**config.mk**
```make
export PLATFORM = asap7
export DESIGN_NAME = conv_buffer_ctrl_flat
export DESIGN_NICKNAME = d
export VERILOG_FILES = /design/src/rtl/conv_buffer_ctrl_if.sv /design/src/rtl/conv_buffer_ctrl.sv /design/src/flat_wrapper.sv
export SDC_FILE = /design/constraint.sdc
export NUM_CORES = 1
export LEC_CHECK = 0
export BUFFER_PORTS_ARGS = -buffer_cell BUFx4_ASAP7_75t_R
export CAP_MARGIN = 10
export CORE_ASPECT_RATIO = 1.4
export CORE_MARGIN = 0.75
export CORE_UTILIZATION = 55
export CORNER = BC
export DETAILED_ROUTE_END_ITERATION = 8
export HOLD_SLACK_MARGIN = 15.0
export PLACE_DENSITY = 0.79
export SETUP_SLACK_MARGIN = 50.0
export SLEW_MARGIN = 5
export SYNTH_ARGS = -nofsm -noshare
export SYNTH_HDL_FRONTEND = slang
export SYNTH_SLANG_ARGS = --single-unit
```
**constraint.sdc**
```tcl
# times in ps, capacitances in fF
create_clock -name clk -period 280 [get_ports clk]
set_clock_uncertainty 20 [all_clocks]
set_input_delay 56 -clock clk [delete_from_list [all_inputs] [get_ports clk]]
set_output_delay 56 -clock clk [all_outputs]
set_load 0.5 [all_outputs]
```
**src/rtl/conv_buffer_ctrl_if.sv**
```systemverilog
// Handshake and status bundle between the line-buffer sequencer and its neighbours.
// The slave modport is the controller; the master modport is the upstream/PE side.
interface conv_buffer_ctrl_if #(
    parameter int CNT_BITS = 9
);
    logic                start;
    logic                w_valid;
    logic                w_ready;
    logic                d_valid;
    logic                d_ready;
    logic                pe_ready;
    logic                buffer_weight_fire;
    logic                buffer_data_fire;
    logic                buffer_done;
    logic [4:0]          chan_idx;
    logic [CNT_BITS-1:0] out_row;
    logic [CNT_BITS-1:0] out_col;
    logic                busy;
    logic                layer_done;

    modport slave (
        input  start, w_valid, d_valid, pe_ready,
        output w_ready, d_ready, buffer_weight_fire, buffer_data_fire, buffer_done,
               chan_idx, out_row, out_col, busy, layer_done
    );

    modport master (
        output start, w_valid, d_valid, pe_ready,
        input  w_ready, d_ready, buffer_weight_fire, buffer_data_fire, buffer_done,
               chan_idx, out_row, out_col, busy, layer_done
    );
endinterface

```
**src/rtl/conv_buffer_ctrl.sv**
```systemverilog
// Sequencer for the 3x3 sliding-window line buffer: weight load, three-row preload,
// per-channel window beats, and one row refill at the end of every output row.
module conv_buffer_ctrl #(
    parameter int TI         = 3,
    parameter int INPUT_SIZE = 16,
    parameter int KSIZE      = 3,
    parameter int CNT_BITS   = 9
) (
    input  logic               clk,
    input  logic               rst,
    conv_buffer_ctrl_if.slave  bus
);
    typedef enum logic [2:0] {IDLE, LOAD_W, LOAD_D, COMPUTE, REFILL} state_t;

    localparam logic [4:0]          CHAN_LAST = 5'(TI - 1);
    localparam logic [CNT_BITS-1:0] W_LAST    = CNT_BITS'(TI - 1);
    localparam logic [CNT_BITS-1:0] PRE_LAST  = CNT_BITS'(3 * INPUT_SIZE - 1);
    localparam logic [CNT_BITS-1:0] ROW_LAST  = CNT_BITS'(INPUT_SIZE - 1);
    localparam logic [CNT_BITS-1:0] POS_LAST  = CNT_BITS'(INPUT_SIZE - KSIZE);

    state_t              state, state_nx;
    logic [CNT_BITS-1:0] load_cnt, load_cnt_nx;
    logic [CNT_BITS-1:0] out_row, out_row_nx;
    logic [CNT_BITS-1:0] out_col, out_col_nx;
    logic [4:0]          chan, chan_nx;
    logic                w_ready, d_ready, w_fire, d_fire, beat, last_beat;

    // Readies decode straight from the registered state, so they never glitch on inputs.
    assign w_ready   = (state == LOAD_W);
    assign d_ready   = (state == LOAD_D) || (state == REFILL);
    assign w_fire    = w_ready & bus.w_valid;
    assign d_fire    = d_ready & bus.d_valid;
    assign beat      = (state == COMPUTE) & bus.pe_ready;
    assign last_beat = beat && (chan == CHAN_LAST) && (out_col == POS_LAST)
                       && (out_row == POS_LAST);

    assign bus.w_ready            = w_ready;
    assign bus.d_ready            = d_ready;
    assign bus.buffer_weight_fire = w_fire;
    assign bus.buffer_data_fire   = d_fire;
    assign bus.buffer_done        = beat;
    assign bus.chan_idx           = chan;
    assign bus.out_row            = out_row;
    assign bus.out_col            = out_col;
    assign bus.busy               = (state != IDLE);
    assign bus.layer_done         = last_beat;

    always_ff @(posedge clk) begin
        if (rst) begin
            state    <= IDLE;
            load_cnt <= '0;
            out_row  <= '0;
            out_col  <= '0;
            chan     <= '0;
        end else begin
            state    <= state_nx;
            load_cnt <= load_cnt_nx;
            out_row  <= out_row_nx;
            out_col  <= out_col_nx;
            chan     <= chan_nx;
        end
    end

    always_comb begin
        state_nx    = state;
        load_cnt_nx = load_cnt;
        out_row_nx  = out_row;
        out_col_nx  = out_col;
        chan_nx     = chan;
        case (state)
            IDLE: begin
                if (bus.start) begin
                    state_nx    = LOAD_W;
                    load_cnt_nx = '0;
                    out_row_nx  = '0;
                    out_col_nx  = '0;
                    chan_nx     = '0;
                end
            end
            LOAD_W: begin
                if (w_fire) begin
                    if (load_cnt == W_LAST) begin
                        load_cnt_nx = '0;
                        state_nx    = LOAD_D;
                    end else begin
                        load_cnt_nx = load_cnt + 1'b1;
                    end
                end
            end
            LOAD_D: begin
                if (d_fire) begin
                    if (load_cnt == PRE_LAST) begin
                        load_cnt_nx = '0;
                        state_nx    = COMPUTE;
                    end else begin
                        load_cnt_nx = load_cnt + 1'b1;
                    end
                end
            end
            COMPUTE: begin
                // Channel is the fastest index, then column, then row.
                if (beat) begin
                    if (chan == CHAN_LAST) begin
                        chan_nx = '0;
                        if (out_col == POS_LAST) begin
                            out_col_nx = '0;
                            if (out_row == POS_LAST) begin
                                out_row_nx = '0;
                                state_nx   = IDLE;
                            end else begin
                                out_row_nx = out_row + 1'b1;
                                state_nx   = REFILL;
                            end
                        end else begin
                            out_col_nx = out_col + 1'b1;
                        end
                    end else begin
                        chan_nx = chan + 1'b1;
                    end
                end
            end
            REFILL: begin
                if (d_fire) begin
                    if (load_cnt == ROW_LAST) begin
                        load_cnt_nx = '0;
                        state_nx    = COMPUTE;
                    end else begin
                        load_cnt_nx = load_cnt + 1'b1;
                    end
                end
            end
            default: state_nx = IDLE;
        endcase
    end
endmodule

```
**src/flat_wrapper.sv**
```systemverilog
// flat-port wrapper written by rule: the top's interface ports become plain ports
module conv_buffer_ctrl_flat 
#(
    parameter int TI         = 3,
    parameter int INPUT_SIZE = 16,
    parameter int KSIZE      = 3,
    parameter int CNT_BITS   = 9
)
  (clk, rst, bus_start, bus_w_valid, bus_d_valid, bus_pe_ready, bus_w_ready, bus_d_ready, bus_buffer_weight_fire, bus_buffer_data_fire, bus_buffer_done, bus_chan_idx, bus_out_row, bus_out_col, bus_busy, bus_layer_done);
  conv_buffer_ctrl_if #(.CNT_BITS(CNT_BITS)) bus_i ();
  input  logic clk;
  input  logic rst;
  input wire logic [$bits(bus_i.start)-1:0] bus_start;
  input wire logic [$bits(bus_i.w_valid)-1:0] bus_w_valid;
  input wire logic [$bits(bus_i.d_valid)-1:0] bus_d_valid;
  input wire logic [$bits(bus_i.pe_ready)-1:0] bus_pe_ready;
  output wire logic [$bits(bus_i.w_ready)-1:0] bus_w_ready;
  output wire logic [$bits(bus_i.d_ready)-1:0] bus_d_ready;
  output wire logic [$bits(bus_i.buffer_weight_fire)-1:0] bus_buffer_weight_fire;
  output wire logic [$bits(bus_i.buffer_data_fire)-1:0] bus_buffer_data_fire;
  output wire logic [$bits(bus_i.buffer_done)-1:0] bus_buffer_done;
  output wire logic [$bits(bus_i.chan_idx)-1:0] bus_chan_idx;
  output wire logic [$bits(bus_i.out_row)-1:0] bus_out_row;
  output wire logic [$bits(bus_i.out_col)-1:0] bus_out_col;
  output wire logic [$bits(bus_i.busy)-1:0] bus_busy;
  output wire logic [$bits(bus_i.layer_done)-1:0] bus_layer_done;
  assign bus_i.start = bus_start;
  assign bus_i.w_valid = bus_w_valid;
  assign bus_i.d_valid = bus_d_valid;
  assign bus_i.pe_ready = bus_pe_ready;
  assign bus_w_ready = bus_i.w_ready;
  assign bus_d_ready = bus_i.d_ready;
  assign bus_buffer_weight_fire = bus_i.buffer_weight_fire;
  assign bus_buffer_data_fire = bus_i.buffer_data_fire;
  assign bus_buffer_done = bus_i.buffer_done;
  assign bus_chan_idx = bus_i.chan_idx;
  assign bus_out_row = bus_i.out_row;
  assign bus_out_col = bus_i.out_col;
  assign bus_busy = bus_i.busy;
  assign bus_layer_done = bus_i.layer_done;
  conv_buffer_ctrl #(.TI(TI), .INPUT_SIZE(INPUT_SIZE), .KSIZE(KSIZE), .CNT_BITS(CNT_BITS)) u_core (.clk(clk), .rst(rst), .bus(bus_i));
endmodule
```
==> impl_table.tex, run 1 <==
\begin{tabular}{lr}
\hline
Metric & Value \\
\hline
\multicolumn{2}{l}{\textbf{Outcome}} \\
\quad Result of the run & complete, no violations \\
\multicolumn{2}{l}{\textbf{Final layout}} \\
\quad Number of nets in the finished design & 336 \\
\quad Diodes inserted & 0 \\
\quad Fillers & 210 \\
\quad Non-filler cells, final & 393 \\
\quad Fraction of final layout cells with drive strength greater than 1 & 55.9\% \\
\quad Layout Area Growth over Synthesis & 42.0\% \\
\multicolumn{2}{l}{\textbf{Worst hold path}} \\
\quad End point of the worst hold path & u\_core.bus.out\_col[6] \\
\quad Instance count along the most critical hold path & 3 \\
\quad Hold path startpoint & rst \\
\quad Worst hold path class & primary input to flop \\
\multicolumn{2}{l}{\textbf{Floorplanning}} \\
\quad Horizontal die dimension & 7.71 um \\
\quad Total die area & 78.6 um2 \\
\quad Standard cell core area & 51.5 um2 \\
\quad Number of primary I/O pins & 36 \\
\quad Starting density of the core & 57.6\% \\
\quad Die extent in y & 10.2 um \\
\quad Total number of placement rows & 31 \\
\multicolumn{2}{l}{\textbf{Clocking}} \\
\quad Clock tree buffer depth & 2 \\
\quad Clk sink count & 35 \\
\quad H-Tree Depth & 2 \\
\quad Clock-pin slew on the worst setup and hold paths & 29 ps \\
\quad CTS tree & built \\
\quad Master cell of the clock root buffer & BUFx2 \\
\quad Number of buffers inserted during clock tree synthesis & 5 \\
\quad Clock latency reported for the late side of the worst-skew pair & 40 ps \\
\multicolumn{2}{l}{\textbf{STA}} \\
\quad Sum of negative setup slack & 0 ps \\
\quad Setup repair after global routing missed its margin & yes \\
\quad Fin crit period & 259 ps \\
\quad Final Slew Violations & 0 \\
\quad Worst slew slack as a fraction of its limit & 85.9\% \\
\quad Final setup vio count & 0 \\
\quad Highest Clock Rate & 3870 MHz \\
\quad Number of hold-slack violations in the final timing report & 0 \\
\quad Final-layout worst hold slack & 24.5 ps \\
\quad Worst path setup slack after routing & 21.3 ps \\
\quad Measured slew at the worst slew-check pin & 45.1 ps \\
\quad Post-route fraction of the period consumed by the critical path & 92.4\% \\
\multicolumn{2}{l}{\textbf{Synthesis}} \\
\quad Synth unique cells & 35 \\
\quad Synthesized flop and latch total & 35 \\
\quad Fraction of registers with async set or reset after synthesis & 0\% \\
\quad Number of synthesis warnings & 1 \\
\quad Post-synth top flop & DFFHQNx1 \\
\quad Nets in the synthesized netlist & 241 \\
\quad Average footprint of a synthesized cell & 0.126 um2 \\
\quad Part of the Yosys area used for sequential elements & 34.4\% \\
\quad Synth Cell Area & 29.7 um2 \\
\quad Number of instances in the synthesized netlist & 235 \\
\multicolumn{2}{l}{\textbf{Global routing}} \\
\quad Overall overflow remaining after global route & 0 \\
\quad Wire length of the first global-routing pass & 1030 um \\
\quad Pin count of the biggest net entering global routing & 17 \\
\quad Total global routing track utilization & 10.4\% \\
\quad Via count of the first global-routing pass & 2,281 \\
\multicolumn{2}{l}{\textbf{Setup path}} \\
\quad Startpoint of the worst register-to-register path & u\_core.state[1] \\
\quad Arr. time, crit path & 183 ps \\
\quad Critical path start-end classification & flop to primary output \\
\quad Worst path most repeated cell & AND5x2 \\
\quad Delay of the slowest critical-path stage & 46 ps \\
\quad Number of cells on the worst reg-to-reg path & 8 \\
\quad Critical register-to-register path endpoint & u\_core.bus.out\_col[2] \\
\quad Top delay family on crit path & simple AND/OR/NAND/NOR gates \\
\quad Type of element launching the critical path & flop \\
\quad Endpoint required time on the critical path & 204 ps \\
\quad Setup slack of the worst register-to-register path & 37 ps \\
\quad Kind of capture point of the worst setup path & primary output \\
\quad Ordered list of cells on the worst path & AND5x2 -> AND5x2 -> AND3x1 -> BUFx4f \\
\quad Peak fanout along the critical path & 5 \\
\quad Worst path buffer plus inverter count & 1 \\
\quad Slowest-stage cell, CP & DFFHQNx1 \\
\multicolumn{2}{l}{\textbf{Place}} \\
\quad Placed cell count & 326 \\
\quad IO buf count & 35 \\
\quad Placed wire-length estimate after detailed placement & 400 um \\
\quad Routability cong. & 0.503 \\
\quad Worst setup timing slack at the placement stage & 37.4 ps \\
\multicolumn{2}{l}{\textbf{Drt}} \\
\quad Post-DRT Antenna Nets & 0 \\
\quad Detailed Routing Iterations Pass 1 & 3 \\
\quad Routed vias/inst & 6.34 \\
\quad Remaining design rule violation count & 0 \\
\quad Wire length per cell after detailed routing & 1.72 um \\
\quad Wirelength, routed & 677 um \\
\quad Drt first-iter violations & 52 \\
\quad Routed via count & 2,491 \\
\multicolumn{2}{l}{\textbf{Flow run}} \\
\quad Max Cap Viol & 0 \\
\multicolumn{2}{l}{\textbf{Pwr}} \\
\quad PwrDens & 16,400 mW/mm2 \\
\quad Leak Pwr & 0.0327 uW \\
\quad Peak supply drop & 4.12 mV \\
\hline
\end{tabular}
[placed cells by master, fill, tap and decap left out, types with 7 or more instances in the layout]
cell	Yosys	final
BUFx3	2	45
OA21x2	8	8
OR4x1	8	8
NOR2x1	13	11
DFFHQNx1	35	26
DFFHQNx2	0	9
OA211x2	7	7
OR3x1	9	8
OAI21x1	10	10
AND4x1	8	7
INVx1	34	30
AND2x2	15	14
AND3x1	19	19
BUFx4	0	28
BUFx6f	5	17
XNOR2x2	8	8
[per-layer routing]
metal  vias to the layer above  routed length (um)  GRT usage, %
M4                          27                  51          2.65
M2                        1329                 230          20.7
M3                         141                 377          23.2
M7                           -                   0             0
M5                           0                  17          3.50
M1                         994                   -             -
M6                           0                   0             0
[where the power goes]
part	internal, uW	switching, uW
registers	204	11.6
logic	194	156
clock network	53.5	73.0
[timing repair]
item,4_1_cts,5_1_grt
cloned,0,0
endpoints found under the setup margin,20,29
resized for setup,29,20
hold buffers,1,0
pin swaps,19,23
setup buffers,41,17
endpoints found under the hold margin,3,0
[synthesized netlist by cell type (2+ instances only)]
cell type	number	area share, %
AND2x2	15	4.4
AND3x1	19	5.6
AND4x1	8	2.7
AND5x1	3	1.2
AND5x2	3	2.9
AO21x1	7	2.1
AOI21x1	5	2.0
BUFx2	2	0.49
BUFx3	2	0.59
BUFx6f	5	2.5
DFFHQNx1	35	34
INVx1	34	5.0
INVx2	2	0.39
NAND2x1	9	2.7
NOR2x1	13	3.8
NOR3x1	2	1.1
OA211x2	7	2.7
OA21x2	8	2.7
OA222x2	2	1.2
OAI21x1	10	3.9
OR2x2	4	1.2
OR3x1	9	2.7
OR3x2	2	0.69
OR4x1	8	2.7
OR5x1	3	1.2
XNOR2x1	2	1.2
XNOR2x2	8	4.3
[worst min-delay path: cells and delay by family]
family	cells	cell delay, ps
and+or+nand+nor	1	9
buffers and inverters	2	32
[worst max path at each step]
stage	cells after the start	endpoint	startpoint	slack (ps)
2_1_floorplan	8	u_core.bus.out_col[5]	u_core.state[0]	51
3_3_place_gp	5	bus_layer_done	u_core.bus.chan_idx[1]	40
3_5_place_dp	5	bus_layer_done	u_core.bus.chan_idx[1]	37
4_1_cts	5	bus_layer_done	u_core.bus.out_row[3]	21
5_1_grt	5	bus_layer_done	u_core.bus.out_row[3]	17
6_report	4	bus_layer_done	u_core.bus.chan_idx[3]	21
[kinds of logic after synthesis]
logic type	Yosys count	share of synthesized area [%]
buffers and inverters	46	9.18
XOR/XNOR	11	6.04
AO/OA/AOI/OAI	42	16.0
AND/OR/NAND/NOR	101	34.4
flip-flops	35	34.4
[area by class of cell]
type                       instances  area, um2  share of cell area [%]
inverter                          37       1.79                    4.25
multi-input combinational        154       17.4                    41.3
timing repair buffer              97       10.0                    23.8
clock inverter                     2      0.175                   0.415
sequential                        35       10.3                    24.5
tap                               62       1.81                    4.29
clock buffer                       6      0.598                    1.42
[flip-flops by register name (all words and copies together) (netlist names)]
| signal | cells |
|---|---|
| u_core.bus.out_row | 9 |
| u_core.state | 3 |
| u_core.bus.chan_idx | 5 |
| u_core.load_cnt | 9 |
| u_core.bus.out_col | 9 |
[metrics by stage]
| step | total power, uW | cell area [um2] | util, % |
|---|---|---|---|
| after floorplan | 415 | 29.7 | - |
| after global placement | 422 | 34.3 | 66.6 |
| after detailed placement | 423 | 34.3 | 66.6 |
| after CTS | 631 | 40.0 | 77.6 |
| after global routing | 708 | 42.2 | 81.8 |
| final | 692 | 42.2 | 81.8 |
Note: power is estimated with default switching activity, not from simulation.
==> inputs of run 2 (changes only) <==
--- a/config.mk
+++ b/config.mk
@@ -9,12 +9,12 @@
 export CAP_MARGIN = 10
 export CORE_ASPECT_RATIO = 1.4
 export CORE_MARGIN = 0.75
-export CORE_UTILIZATION = 55
+export CORE_UTILIZATION = 45
 export CORNER = BC
 export DETAILED_ROUTE_END_ITERATION = 8
 export HOLD_SLACK_MARGIN = 15.0
-export PLACE_DENSITY = 0.79
-export SETUP_SLACK_MARGIN = 50.0
+export PLACE_DENSITY = 0.67
+export SETUP_SLACK_MARGIN = 20.0
 export SLEW_MARGIN = 5
 export SYNTH_ARGS = -nofsm -noshare
 export SYNTH_HDL_FRONTEND = slang
==> run 2 against run 1 <==
Compared with the run above: register-to-register slack improved by 3 ps; critical path depth unchanged; power down 20%; clock power hardly changed; sequential cell count did not move; critical path type unchanged.
==> impl_table.tex, run 2 (synthesis results as in run 1) <==
\begin{tabular}{lr}
\hline
Metric & Value \\
\hline
\multicolumn{2}{l}{\textbf{Outcome}} \\
\quad Result of the run & complete, no violations \\
\multicolumn{2}{l}{\textbf{STA}} \\
\quad Setup repair after global routing missed its margin & yes \\
\quad Fin crit period & 261 ps (+2.32 ps) \\
\quad Number of hold-slack violations in the final timing report & 0 (unchanged) \\
\quad Measured slew at the worst slew-check pin & 75.2 ps (+30.1 ps) \\
\quad Worst slew slack as a fraction of its limit & 76.5\% (-9.4 points) \\
\quad Sum of negative setup slack & 0 ps (unchanged) \\
\quad Post-route fraction of the period consumed by the critical path & 93.2\% (+0.83 points) \\
\quad Final-layout worst hold slack & 23.7 ps (-0.865 ps) \\
\quad Final setup vio count & 0 (unchanged) \\
\quad Highest Clock Rate & 3830 MHz (-0.89\%) \\
\quad Final Slew Violations & 0 (unchanged) \\
\multicolumn{2}{l}{\textbf{Global routing}} \\
\quad Pin count of the biggest net entering global routing & 17 (unchanged) \\
\quad Overall overflow remaining after global route & 0 (unchanged) \\
\quad Wire length of the first global-routing pass & 903 um (-12\%) \\
\quad Via count of the first global-routing pass & 2,075 (-9.0\%) \\
\quad Total global routing track utilization & 7.70\% (-2.7 points) \\
\multicolumn{2}{l}{\textbf{Clocking}} \\
\quad Clock tree buffer depth & 2 (unchanged) \\
\quad CTS tree & built \\
\quad Number of buffers inserted during clock tree synthesis & 5 (unchanged) \\
\quad Clock-pin slew on the worst setup and hold paths & 27 ps (-2 ps) \\
\quad H-Tree Depth & 2 (unchanged) \\
\quad Clk sink count & 35 (unchanged) \\
\quad Master cell of the clock root buffer & BUFx2 \\
\quad Clock latency reported for the late side of the worst-skew pair & 39 ps (about the same) \\
\multicolumn{2}{l}{\textbf{Final layout}} \\
\quad Diodes inserted & 0 (unchanged) \\
\quad Fillers & 363 (+73\%) \\
\quad Final instance area & 37.1 um2 (-12\%) \\
\quad Commonest non-fill, non-tap cell in the layout & BUFx4 \\
\quad Commonest cells after routing, fill and taps aside & BUFx4, INVx1, DFFHQNx1, AND3x1, BUFx3 \\
\quad Sequential Area & 10.3 um2 (-0.71\%) \\
\quad Largest registers in the final layout & u\_core.bus.out\_col (9), u\_core.bus.out\_row (9), u\_core.load\_cnt (9) \\
\quad Multi-input gate area in the final layout & 17.1 um2 (-1.5\%) \\
\quad Layout Area Growth over Synthesis & 24.8\% \\
\quad Fraction of final layout cells with drive strength greater than 1 & 43.9\% (-12 points) \\
\quad Number of nets in the finished design & 292 (-13\%) \\
\multicolumn{2}{l}{\textbf{Floorplanning}} \\
\quad Number of primary I/O pins & 36 (unchanged) \\
\quad Total die area & 93.0 um2 (+18\%) \\
\quad Starting density of the core & 45.8\% (-12 points) \\
\quad Die extent in y & 11.1 um (+9.0\%) \\
\quad Total number of placement rows & 35 (+13\%) \\
\quad Horizontal die dimension & 8.37 um (+8.5\%) \\
\quad Standard cell core area & 64.8 um2 (+26\%) \\
\multicolumn{2}{l}{\textbf{Setup path}} \\
\quad Top delay family on crit path & simple AND/OR/NAND/NOR gates \\
\quad Arr. time, crit path & 185 ps (+2 ps) \\
\quad Delay of the slowest critical-path stage & 52 ps (+6 ps) \\
\quad Worst path buffer plus inverter count & 1 (unchanged) \\
\quad Peak fanout along the critical path & 5 (unchanged) \\
\quad Kind of capture point of the worst setup path & primary output \\
\quad Ordered list of cells on the worst path & AND4x1 -> AND5x2 -> AND3x1 -> BUFx4f \\
\quad Endpoint required time on the critical path & 204 ps (about the same) \\
\quad Slowest-stage cell, CP & DFFHQNx1 \\
\quad Critical path start-end classification & flop to primary output \\
\quad Type of element launching the critical path & flop \\
\multicolumn{2}{l}{\textbf{Drt}} \\
\quad Remaining design rule violation count & 0 (unchanged) \\
\quad Routed via count & 2,179 (-13\%) \\
\quad Wire length per cell after detailed routing & 1.53 um (-11\%) \\
\quad Routed vias/inst & 6.10 (-3.7\%) \\
\quad Drt first-iter violations & 39 (-25\%) \\
\quad Post-DRT Antenna Nets & 0 (unchanged) \\
\quad Detailed Routing Iterations Pass 1 & 3 (unchanged) \\
\quad Wirelength, routed & 546 um (-19\%) \\
\multicolumn{2}{l}{\textbf{Place}} \\
\quad Routability cong. & 0.537 (+6.7\%) \\
\quad Placed wire-length estimate after detailed placement & 398 um (-0.33\%) \\
\quad Area after DPL & 34.4 um2 (+0.34\%) \\
\quad IO buf count & 35 (unchanged) \\
\multicolumn{2}{l}{\textbf{Flow run}} \\
\quad Max Cap Viol & 0 (unchanged) \\
\multicolumn{2}{l}{\textbf{Pwr}} \\
\quad Leak Pwr & 0.0248 uW (-24\%) \\
\quad Overall power of the completed layout & 554 uW (-20\%) \\
\quad Peak supply drop & 3.84 mV (-6.7\%) \\
\quad PwrDens & 15,000 mW/mm2 (-8.9\%) \\
\multicolumn{2}{l}{\textbf{Worst hold path}} \\
\quad Worst hold path class & flop to flop \\
\hline
\end{tabular}
-- run 2: cell count changes in the layout (fill, tap and decap cells not counted), sizes merged --
cell	change
BUF	-44
-- run 2: per-stage QoR --
stage	utilization, %	worst slack (ps)	std cells
3_3_place_gp	53.1	35.4	333
5_1_grt	57.2	11.9	357
3_5_place_dp	53.1	35.7	333
6_report	57.2	19.0	357
4_1_cts	56.6	16.0	353
2_1_floorplan	-	45.4	235
-- run 2: area by class of cell --
type,count,area share (%)
clock buffer,6,1.61
inverter,37,4.56
multi-input combinational,154,46.3
timing repair buffer,53,13.9
tap,70,5.51
clock inverter,2,0.472
sequential,35,27.7
-- run 2: final timing paths --
path / start / to / slack [ps] / depth (start not counted)
worst max register to register: u_core.state[0] / u_core.bus.out_col[2] / 40 / 7
worst min register to register: u_core.load_cnt[7] / u_core.load_cnt[7] / 24 / 1
worst max-delay path: u_core.bus.out_col[7] / bus_layer_done / 19 / 4
worst min-delay path: u_core.load_cnt[7] / u_core.load_cnt[7] / 24 / 1
-- run 2: report_power, final --
part	total, uW	internal, uW	switching [uW]
registers	216	204	11.9
logic	214	100	113
clock network	125	53.5	71.5
-- run 2: timing repair --
| item | CTS | global route |
|---|---|---|
| hold buffers | 1 | 0 |
| endpoints found under the hold margin | 3 | 0 |
| resized for setup | 8 | 2 |
| pin swaps | 2 | 3 |
| setup buffers | 11 | 4 |
| setup endpoints to repair | 3 | 2 |
-- run 2: layer usage --
layer / track usage (%) / wire [um]
M5: 2.63 / 14
M2: 16.3 / 208
M3: 16.2 / 281
M7: 0 / 0
M4: 2.28 / 41
M6: 0 / 0
-- run 2: worst reg2reg max path: stages, from the launching register on --
cell      delay (ps)
DFFHQNx2          53
BUFx3             21
AND2x2            19
AO22x1            24
OA211x2           38
NAND2x2           19
XNOR2x2           24
AND2x2            14
==> inputs of run 3 (changes only) <==
--- a/config.mk
+++ b/config.mk
@@ -13,7 +13,7 @@
 export CORNER = BC
 export DETAILED_ROUTE_END_ITERATION = 8
 export HOLD_SLACK_MARGIN = 15.0
-export PLACE_DENSITY = 0.67
+export PLACE_DENSITY_LB_ADDON = 0.08
 export SETUP_SLACK_MARGIN = 20.0
 export SLEW_MARGIN = 5
 export SYNTH_ARGS = -nofsm -noshare
==> run 3 against run 2 <==
Compared with the run above: cell count is 1.7% higher; via count is 1.8% higher; global-route usage is 0.35 points higher; critical path depth stayed put; clock power hardly changed; largest power group is now combinational logic; sequential cell count stayed put; hold slack worse by 0.33 ps; power is 0.74% higher; setup slack better by 2.2 ps.
==> impl_table.tex, run 3 (synthesis results as in run 1) <==
\begin{tabular}{lr}
\hline
Metric & Value \\
\hline
\multicolumn{2}{l}{\textbf{Outcome}} \\
\quad Result of the run & complete, no violations \\
\multicolumn{2}{l}{\textbf{Drt}} \\
\quad Detailed Routing Iterations Pass 1 & 2 (-1) \\
\quad Routed via count & 2,219 (+1.8\%) \\
\quad Remaining design rule violation count & 0 (unchanged) \\
\quad Wirelength, routed & 576 um (+5.5\%) \\
\quad Drt first-iter violations & 27 (-31\%) \\
\quad Routed vias/inst & 6.11 (+0.15\%) \\
\quad Post-DRT Antenna Nets & 0 (unchanged) \\
\quad Wire length per cell after detailed routing & 1.59 um (+3.8\%) \\
\multicolumn{2}{l}{\textbf{Final layout}} \\
\quad Layout Area Growth over Synthesis & 26.1\% \\
\quad Final instance area & 37.4 um2 (+1.0\%) \\
\quad Fraction of final layout cells with drive strength greater than 1 & 45.4\% (+1.5 points) \\
\quad Non-filler cells, final & 363 (+1.7\%) \\
\quad Final cell utilization of the core & 57.8\% (+0.58 points) \\
\quad Largest registers in the final layout & u\_core.bus.out\_col (9), u\_core.bus.out\_row (9), u\_core.load\_cnt (9) \\
\quad Commonest cells after routing, fill and taps aside & BUFx4, INVx1, DFFHQNx1, BUFx3, AND3x1 \\
\quad Number of nets in the finished design & 298 (+2.1\%) \\
\quad Commonest non-fill, non-tap cell in the layout & BUFx4 \\
\quad Diodes inserted & 0 (unchanged) \\
\multicolumn{2}{l}{\textbf{STA}} \\
\quad Fin crit period & 259 ps (-2.24 ps) \\
\quad Final Slew Violations & 0 (unchanged) \\
\quad Sum of negative setup slack & 0 ps (unchanged) \\
\quad Highest Clock Rate & 3860 MHz (+0.87\%) \\
\quad Number of hold-slack violations in the final timing report & 0 (unchanged) \\
\quad Worst path setup slack after routing & 21.2 ps (+2.24 ps) \\
\quad Worst slew slack as a fraction of its limit & 76.1\% (-0.43 points) \\
\quad Post-route fraction of the period consumed by the critical path & 92.4\% (-0.80 points) \\
\quad Setup repair after global routing missed its margin & yes \\
\quad Measured slew at the worst slew-check pin & 76.6 ps (+1.37 ps) \\
\quad Final setup vio count & 0 (unchanged) \\
\multicolumn{2}{l}{\textbf{Setup path}} \\
\quad Peak fanout along the critical path & 5 (unchanged) \\
\quad Critical register-to-register path endpoint & u\_core.bus.out\_col[2] \\
\quad Setup slack of the worst register-to-register path & 39 ps (-2 ps) \\
\quad Number of cells on the worst reg-to-reg path & 7 (unchanged) \\
\quad Arr. time, crit path & 183 ps (-2 ps) \\
\quad Type of element launching the critical path & flop \\
\quad Startpoint of the worst register-to-register path & u\_core.state[0] \\
\quad Critical path start-end classification & flop to primary output \\
\quad Endpoint required time on the critical path & 204 ps (about the same) \\
\quad Kind of capture point of the worst setup path & primary output \\
\multicolumn{2}{l}{\textbf{Pwr}} \\
\quad Leak Pwr & 0.0258 uW (+3.8\%) \\
\quad PwrDens & 14,900 mW/mm2 (-0.28\%) \\
\quad Peak supply drop & 4.39 mV (+14\%) \\
\multicolumn{2}{l}{\textbf{Global routing}} \\
\quad Overall overflow remaining after global route & 0 (unchanged) \\
\quad Wire length of the first global-routing pass & 945 um (+4.7\%) \\
\quad Total global routing track utilization & 8.05\% (+0.35 points) \\
\quad Pin count of the biggest net entering global routing & 17 (unchanged) \\
\quad Via count of the first global-routing pass & 2,153 (+3.8\%) \\
\multicolumn{2}{l}{\textbf{Worst hold path}} \\
\quad Instance count along the most critical hold path & 1 (unchanged) \\
\quad Hold path startpoint & u\_core.load\_cnt[7] \\
\quad End point of the worst hold path & u\_core.load\_cnt[7] \\
\quad Worst hold path class & flop to flop \\
\multicolumn{2}{l}{\textbf{Clocking}} \\
\quad Master cell of the clock root buffer & BUFx2 \\
\quad H-Tree Depth & 2 (unchanged) \\
\quad CTS tree & built \\
\quad Clock tree buffer depth & 2 (unchanged) \\
\quad Clock-pin slew on the worst setup and hold paths & 27 ps (about the same) \\
\quad Clock latency reported for the late side of the worst-skew pair & 40 ps (about the same) \\
\quad Number of buffers inserted during clock tree synthesis & 5 (unchanged) \\
\quad Clk sink count & 35 (unchanged) \\
\multicolumn{2}{l}{\textbf{Floorplanning}} \\
\quad Number of primary I/O pins & 36 (unchanged) \\
\quad Die extent in y & 11.1 um (unchanged) \\
\quad Standard cell core area & 64.8 um2 (unchanged) \\
\quad Horizontal die dimension & 8.37 um (unchanged) \\
\quad Total number of placement rows & 35 (unchanged) \\
\quad Total die area & 93.0 um2 (unchanged) \\
\quad Starting density of the core & 45.8\% (unchanged) \\
\multicolumn{2}{l}{\textbf{Place}} \\
\quad Worst setup timing slack at the placement stage & 34.8 ps (-0.841 ps) \\
\quad Placed cell count & 333 (unchanged) \\
\quad Placed wire-length estimate after detailed placement & 416 um (+4.4\%) \\
\quad Area after DPL & 34.4 um2 (unchanged) \\
\quad IO buf count & 35 (unchanged) \\
\quad Routability cong. & 0.524 (-2.3\%) \\
\multicolumn{2}{l}{\textbf{Flow run}} \\
\quad Max Cap Viol & 0 (unchanged) \\
\hline
\end{tabular}
[run 3: area by class of cell]
class	count	area (um2)
clock buffers	6	0.598
clock inverters	2	0.175
fillers	387	27.4
inverters	37	1.71
multi-input cells	154	17.0
flip-flops and latches	35	10.3
well taps	70	2.04
repair buffers	59	5.67
[run 3: stage by stage]
| stage | power [uW] | hold slack (ps) |
|---|---|---|
| 6_report | 558 | 23.3 |
| 3_5_place_dp | 421 | 22.5 |
| 2_1_floorplan | 415 | 20.6 |
| 3_3_place_gp | 421 | 22.2 |
| 5_1_grt | 578 | 23.2 |
| 4_1_cts | 560 | 23.2 |
[run 3: worst max-delay path by stage]
| stage | start | endpoint | slack, ps | cells after the start |
|---|---|---|---|---|
| global route | u_core.bus.out_col[2] | bus_layer_done | 15 | 4 |
| detailed placement | u_core.state[0] | u_core.bus.out_col[2] | 35 | 6 |
| CTS | u_core.bus.out_row[3] | bus_layer_done | 19 | 5 |
| finish | u_core.bus.out_col[2] | bus_layer_done | 21 | 4 |
| global placement | u_core.bus.chan_idx[1] | bus_layer_done | 35 | 5 |
| floorplan | u_core.load_cnt[5] | u_core.state[2] | 45 | 7 |
[run 3: worst max-delay path, cell delays in order, from the launching register on]
cell and delay [ps]:
DFFHQNx2 53, NOR2x1 15, AND5x1 39, AND3x1 23
BUFx4f 13
[run 3: what timing repair did]
action | 4_1_cts | 5_1_grt
gates cloned | 0 | 0
hold buffers | 1 | 0
setup endpoints to repair | 3 | 3
setup buffers | 18 | 3
hold endpoints to repair | 3 | 0
pin swaps | 4 | 2
gates resized for setup | 9 | 2
[run 3: per-layer routing]
| metal | up-vias | global-route usage [%] | wire length, um |
|---|---|---|---|
| M6 | 0 | 0 | 0 |
| M2 | 1192 | 16.3 | 218 |
| M1 | 919 | - | - |
| M4 | 21 | 2.28 | 35 |
| M5 | 0 | 2.12 | 13 |
| M7 | - | 0 | 0 |
| M3 | 87 | 18.1 | 307 |
[run 3: report_power, final]
group          total [uW]  internal [uW]  switching, uW
Clock                 127           53.5           73.1
Sequential            215            204           11.4
Combinational         216            101            115
Total                 558            359            200
